## config.mk

```make
export PLATFORM = asap7
export DESIGN_NAME = alu_cmd_framer
export DESIGN_NICKNAME = d
export VERILOG_FILES = /design/src/rtl/uart_alu_pkg.sv /design/src/rtl/tick_timeout_counter.sv /design/src/rtl/alu_cmd_framer.sv
export SDC_FILE = /design/constraint.sdc
export NUM_CORES = 1
export LEC_CHECK = 0
export BUFFER_PORTS_ARGS = -buffer_cell BUFx2_ASAP7_75t_R
export CORE_MARGIN = 1
export CORE_UTILIZATION = 49
export CORNER = WC
export CTS_CLUSTER_DIAMETER = 25
export CTS_CLUSTER_SIZE = 40
export DETAILED_ROUTE_END_ITERATION = 6
export GPL_TIMING_DRIVEN = 0
export PLACE_DENSITY_LB_ADDON = 0.25
export SLEW_MARGIN = 20
export SYNTH_ARGS = -nofsm -noshare
export SYNTH_HDL_FRONTEND = slang
export SYNTH_SLANG_ARGS = --single-unit
```

## constraint.sdc

```tcl
# times in ps, capacitances in fF
create_clock -name clk -period 330 [get_ports clk]
set_clock_uncertainty 15 [all_clocks]
set_input_delay 33 -clock clk [delete_from_list [all_inputs] [get_ports clk]]
set_output_delay 33 -clock clk [all_outputs]
set_load 2 [all_outputs]
```

## src/rtl/uart_alu_pkg.sv

```systemverilog
// Shared definitions for the UART ALU receive path.
//   DATA_BITS_DEF / OP_BITS_DEF : default operand and opcode widths
//   OVERSAMPLE                  : s_tick pulses per bit time
//   TIMEOUT_TICKS_DEF           : default inter-byte timeout, 4 characters
//                                 of 10 bits (start + 8 data + stop)
//   frame_state_t               : command framer state encoding
package uart_alu_pkg;

  localparam int unsigned DATA_BITS_DEF     = 8;
  localparam int unsigned OP_BITS_DEF       = 6;
  localparam int unsigned OVERSAMPLE        = 16;
  localparam int unsigned CHAR_BITS         = 10;
  localparam int unsigned TIMEOUT_CHARS     = 4;
  localparam int unsigned TIMEOUT_TICKS_DEF = TIMEOUT_CHARS * CHAR_BITS * OVERSAMPLE;

  typedef enum logic [1:0] {
    WAIT_A  = 2'd0,
    WAIT_B  = 2'd1,
    WAIT_OP = 2'd2,
    HOLD    = 2'd3
  } frame_state_t;

endpackage

```

## src/rtl/tick_timeout_counter.sv

```systemverilog
// Counts enable ticks since the last clear and flags the tick on which the
// allowed count is used up.
//   clk, reset : system clock, synchronous active-high reset
//   clr        : hold the count at zero
//   en         : count enable (16x baud tick)
//   expire     : combinational, high on the TIMEOUT_TICKS-th tick since clr;
//                never high when TIMEOUT_TICKS is 0
module tick_timeout_counter #(
  parameter int unsigned TIMEOUT_TICKS = 640
) (
  input  logic clk,
  input  logic reset,
  input  logic clr,
  input  logic en,
  output logic expire
);

  localparam int unsigned TW = (TIMEOUT_TICKS > 0) ? $clog2(TIMEOUT_TICKS + 1) : 1;
  localparam logic [TW-1:0] LAST = (TIMEOUT_TICKS > 0) ? TW'(TIMEOUT_TICKS - 1) : '0;

  logic [TW-1:0] r_count;

  assign expire = (TIMEOUT_TICKS != 0) && en && (r_count == LAST);

  // Restart on expiry so the count never runs past the limit.
  always_ff @(posedge clk) begin
    if (reset || clr) begin
      r_count <= '0;
    end else if (en) begin
      r_count <= expire ? '0 : r_count + TW'(1);
    end
  end

endmodule

```

## src/rtl/alu_cmd_framer.sv

```systemverilog
// Receive-side framer: assembles the A, B, OP bytes from the UART receiver
// into one command and offers it on a valid/ready handshake.
//   clk, reset        : system clock, synchronous active-high reset
//   s_tick            : 16x baud enable, drives the inter-byte timeout
//   rx_done_tick      : received-byte strobe, rx_data valid with it
//   rx_data           : received byte
//   cmd_valid         : command held for the consumer
//   cmd_ready         : consumer accepts (only looked at in HOLD)
//   cmd_a/cmd_b       : operands
//   cmd_op            : opcode, low OP_BITS of the third byte
//   timeout_err       : pulse when a partial frame is abandoned
//   overrun_err       : pulse when a byte arrives while a command is held
//   frame_state       : state encoding for LED debug
module alu_cmd_framer
  import uart_alu_pkg::*;
#(
  parameter int unsigned DATA_BITS     = DATA_BITS_DEF,
  parameter int unsigned OP_BITS       = OP_BITS_DEF,
  parameter int unsigned TIMEOUT_TICKS = TIMEOUT_TICKS_DEF
) (
  input  logic                 clk,
  input  logic                 reset,
  input  logic                 s_tick,
  input  logic                 rx_done_tick,
  input  logic [DATA_BITS-1:0] rx_data,
  output logic                 cmd_valid,
  input  logic                 cmd_ready,
  output logic [DATA_BITS-1:0] cmd_a,
  output logic [DATA_BITS-1:0] cmd_b,
  output logic [OP_BITS-1:0]   cmd_op,
  output logic                 timeout_err,
  output logic                 overrun_err,
  output logic [1:0]           frame_state
);

  frame_state_t r_state, w_next;

  logic w_expire, w_timer_clr;
  logic w_cap_a, w_cap_b, w_cap_op, w_timeout, w_overrun;

  logic                 r_cmd_valid;
  logic [DATA_BITS-1:0] r_cmd_a, r_cmd_b;
  logic [OP_BITS-1:0]   r_cmd_op;
  logic                 r_timeout_err, r_overrun_err;

  tick_timeout_counter #(
    .TIMEOUT_TICKS(TIMEOUT_TICKS)
  ) u_timeout (
    .clk   (clk),
    .reset (reset),
    .clr   (w_timer_clr),
    .en    (s_tick),
    .expire(w_expire)
  );

  // State register
  always_ff @(posedge clk) begin
    if (reset) r_state <= WAIT_A;
    else       r_state <= w_next;
  end

  // Next-state logic; a byte arriving on the expiring tick takes priority.
  always_comb begin
    w_next = r_state;
    unique case (r_state)
      WAIT_A:  if (rx_done_tick) w_next = WAIT_B;
      WAIT_B:  if (rx_done_tick) w_next = WAIT_OP;
               else if (w_expire) w_next = WAIT_A;
      WAIT_OP: if (rx_done_tick) w_next = HOLD;
               else if (w_expire) w_next = WAIT_A;
      HOLD:    if (cmd_ready)    w_next = rx_done_tick ? WAIT_B : WAIT_A;
      default: w_next = WAIT_A;
    endcase
  end

  // Output / strobe decode. The timer only runs mid-frame and restarts on
  // every accepted byte.
  always_comb begin
    w_timer_clr = 1'b1;
    w_cap_a     = 1'b0;
    w_cap_b     = 1'b0;
    w_cap_op    = 1'b0;
    w_timeout   = 1'b0;
    w_overrun   = 1'b0;
    unique case (r_state)
      WAIT_A: w_cap_a = rx_done_tick;
      WAIT_B: begin
        w_timer_clr = rx_done_tick;
        w_cap_b     = rx_done_tick;
        w_timeout   = w_expire && !rx_done_tick;
      end
      WAIT_OP: begin
        w_timer_clr = rx_done_tick;
        w_cap_op    = rx_done_tick;
        w_timeout   = w_expire && !rx_done_tick;
      end
      HOLD: begin
        w_cap_a   = rx_done_tick && cmd_ready;
        w_overrun = rx_done_tick && !cmd_ready;
      end
      default: ;
    endcase
  end

  // Capture registers and error pulses
  always_ff @(posedge clk) begin
    if (reset) begin
      r_cmd_valid   <= 1'b0;
      r_cmd_a       <= '0;
      r_cmd_b       <= '0;
      r_cmd_op      <= '0;
      r_timeout_err <= 1'b0;
      r_overrun_err <= 1'b0;
    end else begin
      r_cmd_valid   <= (w_next == HOLD);
      r_timeout_err <= w_timeout;
      r_overrun_err <= w_overrun;
      if (w_cap_a)  r_cmd_a  <= rx_data;
      if (w_cap_b)  r_cmd_b  <= rx_data;
      if (w_cap_op) r_cmd_op <= rx_data[OP_BITS-1:0];
    end
  end

  assign cmd_valid   = r_cmd_valid;
  assign cmd_a       = r_cmd_a;
  assign cmd_b       = r_cmd_b;
  assign cmd_op      = r_cmd_op;
  assign timeout_err = r_timeout_err;
  assign overrun_err = r_overrun_err;
  assign frame_state = r_state;

endmodule

```

==> run summary, run 1 <==
The number of top-level design ports came out at 40. The share of the synthesized area in compound gates (AO/OA/AOI/OAI) works out to 0.203. Wires add up to 476 microns.

By area the synthesized netlist is led by DFFHQNx1 42%, OA211x2 10%, BUFx3 6.5%. Largest net degree at the start of global routing: 12. For the TritonCTS buffer count, the log shows 5. The flow ran to the end, but the final reports show violations. In the routed design, unresolved DRC markers number 0. Setup violations remaining at the end of the flow were counted as 31.

The floorplan step defined a die boundary enclosing 85.5 sq um. Post-synthesis share of cell area spent on xor and xnor gates: 0.0187. The logs give 0 for the max capacitance violation total and 277 for the final-stage net count. The wire length per cell after detailed routing is 1.50 microns, and the cell area after placement is 30.6 sq um. The tree built by TritonCTS fans out to 37 sinks. The insertion delay of the later-clocked pin in the worst-skew pair was 78 ps; the number of nets still failing antenna checks after routing was 0.

Across all layers, the routed design uses 1,861 vias. When the netlist entered floorplanning its net count stood at 218. Minimum period implied by the final worst setup slack: 363 ps. The per-instance average area after synthesis is 0.126 sq um, and the detailed router's first-iteration violation count is 32. The simple-gate area share of the yosys netlist was 0.179. The tightest min-delay check is of the in2reg type. Setup repair after global routing could not meet its margin everywhere. STA puts the critical path data required time at 371 ps. After synthesis, the largest family of logic cells by area is compound AO/OA/AOI/OAI gates. The dominant cell type by area after synthesis is DFFHQNx1. The maximum root-to-sink buffer count was 2; the total of fill cells in the finished design was 294.

The number of warning messages in the yosys log came out at 1. The worst path arrival time is 404 ps. The starting density of the core was 0.510; the proportion of layout cells with a drive suffix above 1 was 0.513. The CTS clock-pin slew for the worst setup and hold paths was 51 ps; the power density over the cells was 6920 nW/um^2.

The relative slew slack is 0.736, and the transition time of the tightest slew-check pin is 84.3 ps. The area share of the largest cell type after synthesis works out to 0.419. Summed over all nets, the half-perimeter wirelength after detailed placement is 316 microns. Worst setup slack after placement: -42.6 ps.

Summing internal, switching and leakage power gives 0.231 mW. The first TritonRoute pass finished after 2 iterations. The share of the clock period used by the worst path after layout is 1.10, and the aggregate global routing overflow is 0.

The synthesized netlist occupies a cell area of 25.7 sq um. The number of vias per cell after detailed routing is 5.87. From left edge to right edge, the die measures 9.25 microns. The run gives 26 as the row count. Measured along the y axis, the die boundary spans 9.25 microns. The count of different cell masters after synthesis was 27; the number of buffers inserted by port buffering was 39. For the total global routing track utilization, the log shows 0.0696.

The highest attainable clock frequency was 2760 MHz; the adder-cell share of the synthesized area was 0. The peak fanout along the critical path was 8; the number of storage elements in the synthesis netlist was 37. For the sequential-to-total area share from yosys stat, the log shows 0.419. The cell chosen for the clock root was BUFx2. The worst setup path is of the reg2reg kind.

The run gives 0 as the count of pins over their slew limit. The tools report the end-of-flow core utilization as 0.662. The clock tree synthesis step divided the H-tree into 2 levels. 0 antenna diodes ended up in the layout.

STA classifies the critical path endpoint as a flop. The final estimated routing congestion in global placement is 0.502. For the worst IR drop on VDD, the log shows 1700 uV. The tools report the number of hold-slack violations in the final timing report as 0. From synthesis to final layout, the design area changed by 29.7%. The final reports fail on setup timing. For the gate count of the mapped netlist, the log shows 205. The region available for standard cell placement spans 50.4 sq um.

Number of global-route vias before repair: 1,749. STA classifies the critical path startpoint as a flop. The run gives 776 microns as the wire length of the first global-routing pass. For the worst-case setup margin in the final layout, the log shows -32.7 ps. TritonCTS built the clock tree. In this run the static leakage power is 470 nW. Summing all non-filler instances in the final layout gives an area of 33.4 sq um. Final hold analysis gives a worst-case slack of 2.29 ps.
what timing repair did:
action / CTS / global route
hold buffers: 13 / 1
cloned: 3 / 0
setup endpoints to repair: 29 / 33
hold endpoints to repair: 26 / 1
setup buffers: 14 / 4
resized for setup: 19 / 8
pin swaps: 28 / 15
cell usage after synthesis (all sizes together):
cell / count
DFFHQN: 37
INV: 35
BUF: 33
OA211: 22
NAND2: 17
AO21: 11
OR3: 10
AND3: 8
OAI21: 7
AOI21: 4
NOR2: 4
AND2: 3
OR4: 3
OR5: 3
OA21: 2
XOR2: 2
AND4: 1
OA31: 1
OR2: 1
XNOR2: 1
layout make-up:
cell class	instances	area [sq um]	area share
Buffer	11	1.50	0.0450
Clock buffer	8	0.846	0.0253
Inverter	35	1.66	0.0498
Multi-Input combinational cell	100	10.7	0.321
Sequential cell	37	10.8	0.323
Tap cell	52	1.52	0.0454
Timing Repair Buffer	74	6.34	0.190
through the flow:
stage / cells / setup TNS [ps]
floorplan: 205 / -374
global placement: 296 / -672
detailed placement: 296 / -684
CTS: 312 / -440
global route: 317 / -722
finish: 317 / -419
critical path, cell delays in order (launching register included):
cell and delay, ps:
DFFHQNx1 93, OR4x1 57, OR4x1 70, BUFx6f 40, OAI21x1 18, AND4x2 49
registers in the layout, summed over array words and instances, names as in the netlist:
register	cells
frame_state	2
cmd_op	6
u_timeout.r_count	10
cmd_a	8
cmd_valid	1
overrun_err	1
cmd_b	8
timeout_err	1
layout by cell type (no fill, tap or decap), drive strengths merged, types with 7 or more instances in the layout:
cell type and n:
INV 35, DFFHQN 37, AND3 8, OR3 10, OA211 22, AO21 11, BUF 93, OAI21 7
NAND2 17
report_power, final:
group	internal (mW)	switching (mW)	total (mW)	leakage (nW)
Sequential	0.111	0.00258	0.113	97.1
Combinational	0.0282	0.0211	0.0497	359
Clock	0.0342	0.0339	0.0681	14.1
Total	0.173	0.0575	0.231	470
per-layer routing:
layer | GRT usage | vias up | wire [microns] | part of all wire
M2 | 0.155 | 974 | 199 | 0.42
M6 | 0 | 0 | 0 | 0
M5 | 0.0261 | 0 | 21 | 0.044
M4 | 0.0321 | 26 | 41 | 0.086
M3 | 0.128 | 92 | 213 | 0.45
M1 | - | 769 | - | -
M7 | 0 | - | 0 | 0
cells by family after synthesis:
kind of cell,Yosys count
xor+xnor,3
compound gates,47
flops,37
buf+inv,68
simple gates,50
final timing paths:
path                            slack [ps]                  from                    to  depth (start not counted)
worst max-delay path                   -33  u_timeout.r_count[2]  u_timeout.r_count[9]                          5
worst min-delay path                     2                 reset        frame_state[1]                          4
worst max register to register         -33  u_timeout.r_count[2]  u_timeout.r_count[9]                          5
worst min register to register          86  u_timeout.r_count[6]  u_timeout.r_count[6]                          2
(Power assumes the default switching activity.)
==> run 2, diff against run 1 <==
--- a/config.mk
+++ b/config.mk
@@ -13,7 +13,8 @@
 export CTS_CLUSTER_SIZE = 40
 export DETAILED_ROUTE_END_ITERATION = 6
 export GPL_TIMING_DRIVEN = 0
-export PLACE_DENSITY_LB_ADDON = 0.25
+export MAX_ROUTING_LAYER = M5
+export PLACE_DENSITY = 0.8
 export SLEW_MARGIN = 20
 export SYNTH_ARGS = -nofsm -noshare
 export SYNTH_HDL_FRONTEND = slang
==> run summary, run 2 (synthesized netlist as in run 1, its figures left out) <==
The run finished, with violations left. The final reports fail on setup timing. The number of buffers inserted by port buffering was 39 (unchanged). The tools report the number of top-level design ports as 40 (unchanged).

The starting density of the core is 0.510 (unchanged), and the insertion delay of the later-clocked pin in the worst-skew pair is 76 ps (-3 ps). For the TritonCTS sink count, the log shows 37 (unchanged). The first-pass iteration count of the detailed router was 3 (+1). The flip-flop count of the largest register after layout was 10 (unchanged).

The final-stage net count was 276 (-0.36%). The worst IR drop on VDD came out at 1750 uV (+3.0%). Leaving out fill and tap cells, the most frequent cell in the layout is BUFx2. Total of fill cells in the finished design: 256 (-13%). The number of vias per cell after detailed routing came out at 5.86 (-0.12%).

The tools report the combinational share of power as 0.227 (+0.012). Cell chosen for the clock root: BUFx2. Minimum period implied by the final worst setup slack: 362 ps (-0.924 ps).

The kind of end point of the critical path was a flop. Power density over the cells: 6450 nW/um^2 (-6.7%). The cell area after placement came out at 30.6 sq um (unchanged). The worst setup path is launched from a flop.

The switching share of power is 0.259 (+0.0101). The run gives 0 (unchanged) as the count of pins over their slew limit. The share of the clock period used by the worst path after layout works out to 1.10 (-0.00280). The number of cells on the worst hold path came out at 4 (unchanged).

The worst setup slack after placement came out at -45.4 ps (-2.80 ps). The tools report the number of H-tree levels as 2 (unchanged). The area growth from synthesis to layout was 27.4%; the detailed-route via count was 1,847 (-0.75%). The tools report the total internal power as 0.156 mW (-9.7%). The final instance area came out at 32.8 sq um (-1.8%). The transition time of the tightest slew-check pin is 86.5 ps (+2.16 ps), and the total negative slack for setup checks is -481 ps (-62.0 ps).

The critical path goes through OR4x1, OR4x1, BUFx6f, OAI21x1, AND4x2. The detailed router's first-iteration violation count is 37 (+16%). The relative slew slack was 0.730 (-0.00675); the worst-case setup margin in the final layout was -31.8 ps (+0.924 ps). The setup path with the least slack is of type reg2reg. The required time reported for the critical path endpoint was 370 ps (about the same). The logs give 1.57 ps (-0.721 ps) for the post-route worst hold slack and 0.542 (+8.0%) for the final estimated routing congestion in global placement.

The sum of net half-perimeters after detailed placement was 319 microns (+1.2%); the worst path arrival time was 402 ps (-2 ps). Proportion of layout cells with a drive suffix above 1: 0.498 (-0.0151). TritonCTS built the clock tree. The run gives 0.650 (-0.0121) as the end-of-flow core utilization. The CTS clock-pin slew for the worst setup and hold paths works out to 50 ps (about the same).

The core area was 50.4 sq um (unchanged); the overall die width was 9.25 microns (unchanged). The number of global-route vias before repair was 1,777 (+1.6%); the leakage power figure was 456 nW (-3.0%). The worst reg2reg path depth was 5 (unchanged). The slowest stage of the critical path belongs to the cell DFFHQNx1. The largest net degree at the start of global routing is 11 (-1). The wire length per cell after detailed routing came out at 1.46 microns (-2.5%). The path class of the tightest hold or removal check is in2reg.

The tools report the overall routed net length as 461 microns (-3.2%). Maximum root-to-sink buffer count: 2 (unchanged). The total global routing track utilization is 0.0885 (+0.0189), and the TritonCTS buffer count is 5 (unchanged). The number of antenna cells inserted is 0 (unchanged). The relative contribution of sequential cells to total power was 0.535 (+0.045); the total die area was 85.5 sq um (unchanged). The count of endpoints failing setup in the final report is 31 (unchanged), and the max capacitance violation total is 0 (unchanged).

The wire length of the first global-routing pass was 759 microns (-2.2%); the die outline height was 9.25 microns (unchanged). Most flop-heavy register: u_timeout.r_count. The delay of the slowest cell on the worst path came out at 92 ps (about the same). The highest attainable clock frequency is 2760 MHz (+0.26%).

The peak fanout along the critical path is 8 (unchanged), and the net load switching power is 0.0548 mW (-4.7%). The run gives 0 (unchanged) as the number of nets still failing antenna checks after routing. By instance count, the cell type seen most on the critical path is OR4x1. Setup repair after global routing could not meet its margin everywhere. The tools report the aggregate global routing overflow as 0 (unchanged). In the layout the commonest cells are 65 x BUFx2, 37 x DFFHQNx1, 33 x INVx1.

The tools report the number of hold-slack violations in the final timing report as 0 (unchanged). The clock power share was 0.238 (-0.057). The overall power of the completed layout is 0.211 mW (-8.4%).

The final instance count without filler cells is 315 (-0.63%). The number of remaining DRC errors was 0 (unchanged). The count of placed standard cells including taps came out at 296 (unchanged).

The row count is 26 (unchanged).
-- run 2: critical path, delay by kind of cell (launching register included) --
| kind | cells | cell delay [ps] |
|---|---|---|
| flops | 1 | 92 |
| buf+inv | 1 | 38 |
| simple gates | 3 | 178 |
| compound gates | 1 | 18 |
-- run 2: metal layers --
metal	track usage	vias to the layer above	wire, microns	share of wire
M7	-	-	0	0
M2	0.145	940	175	0.38
M1	-	767	-	-
M5	0.0345	0	26	0.056
M3	0.132	112	218	0.47
M4	0.0217	28	40	0.087
M6	-	0	0	0
-- run 2: what timing repair did --
item	4_1_cts	5_1_grt
endpoints found under the setup margin	29	30
pin swaps	33	19
setup buffers	15	3
resized for setup	13	11
endpoints found under the hold margin	26	1
cloned	3	1
hold buffers	11	1
-- run 2: power groups by stage --
stage                     Clock, mW  Sequential, mW  Combinational, mW
after floorplan                   0           0.117             0.0336
after global routing         0.0539           0.113             0.0503
after CTS                    0.0512           0.113             0.0453
after global placement            0           0.118             0.0439
final                        0.0503           0.113             0.0481
after detailed placement          0           0.118             0.0442
-- run 2: cell type report --
class | instances | area, sq um | area share
timing repair buffer | 72 | 6.07 | 0.185
multi-input combinational | 101 | 10.7 | 0.327
sequential | 37 | 10.8 | 0.329
buffer | 11 | 1.50 | 0.0458
tap | 52 | 1.52 | 0.0463
inverter | 35 | 1.65 | 0.0503
clock buffer | 7 | 0.554 | 0.0169
-- run 2: final timing paths --
check | endpoint | slack (ps) | startpoint
setup / recovery | u_timeout.r_count[9] | -32 | u_timeout.r_count[3]
hold / removal | frame_state[1] | 2 | cmd_ready
setup reg to reg | u_timeout.r_count[9] | -32 | u_timeout.r_count[3]
hold reg to reg | u_timeout.r_count[6] | 87 | u_timeout.r_count[6]
==> run 3, diff against run 2 <==
--- a/config.mk
+++ b/config.mk
@@ -14,7 +14,7 @@
 export DETAILED_ROUTE_END_ITERATION = 6
 export GPL_TIMING_DRIVEN = 0
 export MAX_ROUTING_LAYER = M5
-export PLACE_DENSITY = 0.8
+export PLACE_DENSITY = 0.77
 export SLEW_MARGIN = 20
 export SYNTH_ARGS = -nofsm -noshare
 export SYNTH_HDL_FRONTEND = slang
==> constraint.sdc (replaced) <==
# times in ps, capacitances in fF
create_clock -name clk -period 430 [get_ports clk]
set_clock_uncertainty 15 [all_clocks]
set_input_delay 43 -clock clk [delete_from_list [all_inputs] [get_ports clk]]
set_output_delay 43 -clock clk [all_outputs]
set_load 2 [all_outputs]
==> run summary, run 3 (synthesized netlist as in run 1, its figures left out) <==
The flow ran to the end, and the final reports show no timing, DRC or antenna violations. The flip-flop count of the largest register after layout was 10 (unchanged); the wire length per cell after detailed routing was 1.36 microns (-7.4%). More flip-flops sit in one register than any other, and that register is u_timeout.r_count. Length of routed M4 wiring: 23 microns (-43%).

The tools report the TritonCTS buffer count as 5 (unchanged). The proportion of layout cells with a drive suffix above 1 works out to 0.471 (-0.0275). The required time reported for the critical path endpoint is 473 ps (+102 ps). The worst path arrival time is 433 ps (+31 ps).

The number of buffers inserted by port buffering is 39 (unchanged), and the detailed-route via count is 1,737 (-6.0%). The number of top-level design ports is 40 (unchanged), and the highest attainable clock frequency is 2560 MHz (-7.4%). The number of nets still failing antenna checks after routing is 0 (unchanged), and the minimum period implied by the final worst setup slack is 391 ps (+29.0 ps). The largest net degree at the start of global routing came out at 13 (+2). In this design, the largest share of critical-path delay is due to simple AND/OR/NAND/NOR gates. The overall die width was 9.25 microns (unchanged). From synthesis to final layout, the design area changed by 20.6%. The worst reg2reg path depth came out at 5 (unchanged). The type of element launching the critical path is a flop. Maximum root-to-sink buffer count: 2 (unchanged). The startpoint identified for the worst register-to-register timing path is u_timeout.r_count[2]. The total die area came out at 85.5 sq um (unchanged). Peak fanout along the critical path: 10 (+2). The worst setup path is captured at a flop.

The sum of net half-perimeters after detailed placement is 314 microns (-1.6%), and the final estimated routing congestion in global placement is 0.526 (-2.9%). The logs give 0 (-100%) for the count of endpoints failing setup in the final report and 0.525 (-0.010) for the relative contribution of sequential cells to total power. The cell type of the slowest stage on the worst timing path is DFFHQNx1. In this run the critical register-to-register path is captured at u_timeout.r_count[9]. For the total global routing track utilization, the log shows 0.0841 (-0.00446). For hold timing, the worst endpoint is cmd_valid. The tools report the number of hold-slack violations in the final timing report as 0 (unchanged). The number of antenna cells inserted was 0 (unchanged). Worst hold path startpoint: reset. Class of the most critical hold timing path: in2reg. The final-stage net count was 267 (-3.3%).

The cell chosen for the clock root was BUFx2. The TritonCTS sink count is 37 (unchanged), and the max capacitance violation total is 0 (unchanged). TritonCTS built the clock tree. Row count: 26 (unchanged). Number of vias per cell after detailed routing: 5.66 (-3.5%). The critical path is of the reg2reg type. Transition time of the tightest slew-check pin: 86.9 ps (+0.415 ps).

The logs give 0.199 (-0.028) for the combinational share of power and 0 (unchanged) for the aggregate global routing overflow. Count of pins over their slew limit: 0 (unchanged). The power density over the cells works out to 5320 nW/um^2 (-18%). The run gives 0.615 (-0.0347) as the end-of-flow core utilization. The run gives 29 (-22%) as the detailed router's first-iteration violation count. The logs give 294 (+15%) for the total of fill cells in the finished design and 711 microns (-6.3%) for the wire length of the first global-routing pass. The delay of the slowest cell on the worst path came out at 106 ps (+14 ps).

For the worst IR drop on VDD, the log shows 1520 uV (-13%). The share of the clock period used by the worst path after layout works out to 0.909 (-0.188). The die outline height came out at 9.25 microns (unchanged). The total negative slack for setup checks is 0 ps (+481 ps), and the first-pass iteration count of the detailed router is 4 (+1). The overall power of the completed layout came out at 0.165 mW (-22%). The number of cells on the worst hold path was 4 (unchanged); the relative slew slack was 0.728 (-0.00130). The reg-to-reg setup timing slack came out at 39 ps (+71 ps). The routed length on M3 was 184 microns (-16%).

The number of remaining DRC errors came out at 0 (unchanged). For the core area, the log shows 50.4 sq um (unchanged). Walking the worst path, the cells encountered are OR4x1, OR4x1, BUFx6f, OAI21x1, AND4x2.

The run gives 0.276 (+0.038) as the clock power share. The number of H-tree levels is 2 (unchanged), and the insertion delay of the later-clocked pin in the worst-skew pair is 79 ps (+3 ps). The overall routed net length was 416 microns (-9.8%); the critical path buffer and inverter count was 1 (unchanged). The number of instances resized during post-cts repair was 0 (-13).

Setup repair after global routing left no endpoint under its margin. The logs give 0.121 mW (-22%) for the total internal power and 425 nW (-6.9%) for the leakage power figure. For the length of routed wiring on M2, the log shows 189 microns (+8.0%).

The leading cell type in the layout, fill and taps excluded was BUFx2. The most prevalent standard cell on the critical path was OR4x1. In the layout the commonest cells are 56 x BUFx2, 37 x DFFHQNx1, 33 x INVx1.

The switching share of power came out at 0.263 (+0.00386). The CTS clock-pin slew for the worst setup and hold paths works out to 53 ps (+2 ps). The net load switching power came out at 0.0434 mW (-21%).

The logs give 1,692 (-4.8%) for the number of global-route vias before repair and 0.510 (unchanged) for the starting density of the core.
==> run 3: cell types whose count changed in the layout (fill, tap and decap cells not counted), moves of 3 or more <==
| cell | change |
|---|---|
| NAND2x1 | +3 |
| INVx3 | +3 |
| BUFx2 | -9 |
| NAND2x2 | -3 |
| BUFx3 | +13 |
| BUFx6f | -13 |
==> run 3: worst max-delay path by stage <==
| stage | startpoint | end | slack, ps | cells after the start |
|---|---|---|---|---|
| after floorplan | u_timeout.r_count[4] | u_timeout.r_count[9] | 60 | 5 |
| after global placement | u_timeout.r_count[4] | u_timeout.r_count[9] | 50 | 5 |
| after detailed placement | u_timeout.r_count[4] | u_timeout.r_count[9] | 48 | 5 |
| after CTS | u_timeout.r_count[4] | u_timeout.r_count[9] | 40 | 5 |
| after global routing | u_timeout.r_count[2] | u_timeout.r_count[9] | 28 | 5 |
| final | u_timeout.r_count[2] | u_timeout.r_count[9] | 39 | 5 |
==> run 3: through the flow <==
step / std cells / setup WS [ps] / cell area [sq um] / hold slack (ps)
floorplan: 205 / 59.7 / 25.7 / 38.7
global placement: 296 / 49.5 / 30.1 / 77.2
detailed placement: 296 / 47.7 / 30.1 / 77.6
CTS: 307 / 40.4 / 31.0 / 5.38
global route: 307 / 27.8 / 31.0 / 4.38
finish: 307 / 39.2 / 31.0 / 7.38
==> run 3: area by class of cell <==
type | count | area [sq um] | share of cell area
clock buffers | 6 | 0.569 | 0.0183
multi-input cells | 100 | 10.3 | 0.333
inverters | 35 | 1.60 | 0.0517
repair buffers | 42 | 3.06 | 0.0987
well taps | 52 | 1.52 | 0.0489
clock inverters | 2 | 0.146 | 0.00470
flip-flops and latches | 37 | 10.8 | 0.348
plain buffers | 33 | 3.02 | 0.0973
==> run 3: routing by layer <==
layer / track usage / vias to the layer above / share of wire
M1: - / 749 / -
M2: 0.150 / 878 / 0.45
M3: 0.114 / 83 / 0.44
M4: 0.0246 / 27 / 0.055
M5: 0.0296 / 0 / 0.046
M6: - / 0 / 0
M7: - / - / 0
==> run 3: worst register-to-register path, delay by kind of cell (launching register included) <==
kind	cells	stage delay, ps
compound gates	1	21
buf+inv	1	42
flops	1	106
simple gates	3	187
==> run 3: repair_timing <==
item,CTS,global route
hold buffers,3,0
setup buffers,0,0
hold endpoints to repair,4,0
==> run 3: power by group through the flow <==
stage / clock [mW] / sequential [mW] / combinational [mW]
3_5_place_dp: 0 / 0.0902 / 0.0326
4_1_cts: 0.0464 / 0.0867 / 0.0330
2_1_floorplan: 0 / 0.0900 / 0.0244
5_1_grt: 0.0489 / 0.0870 / 0.0346
6_report: 0.0456 / 0.0867 / 0.0328
3_3_place_gp: 0 / 0.0901 / 0.0324
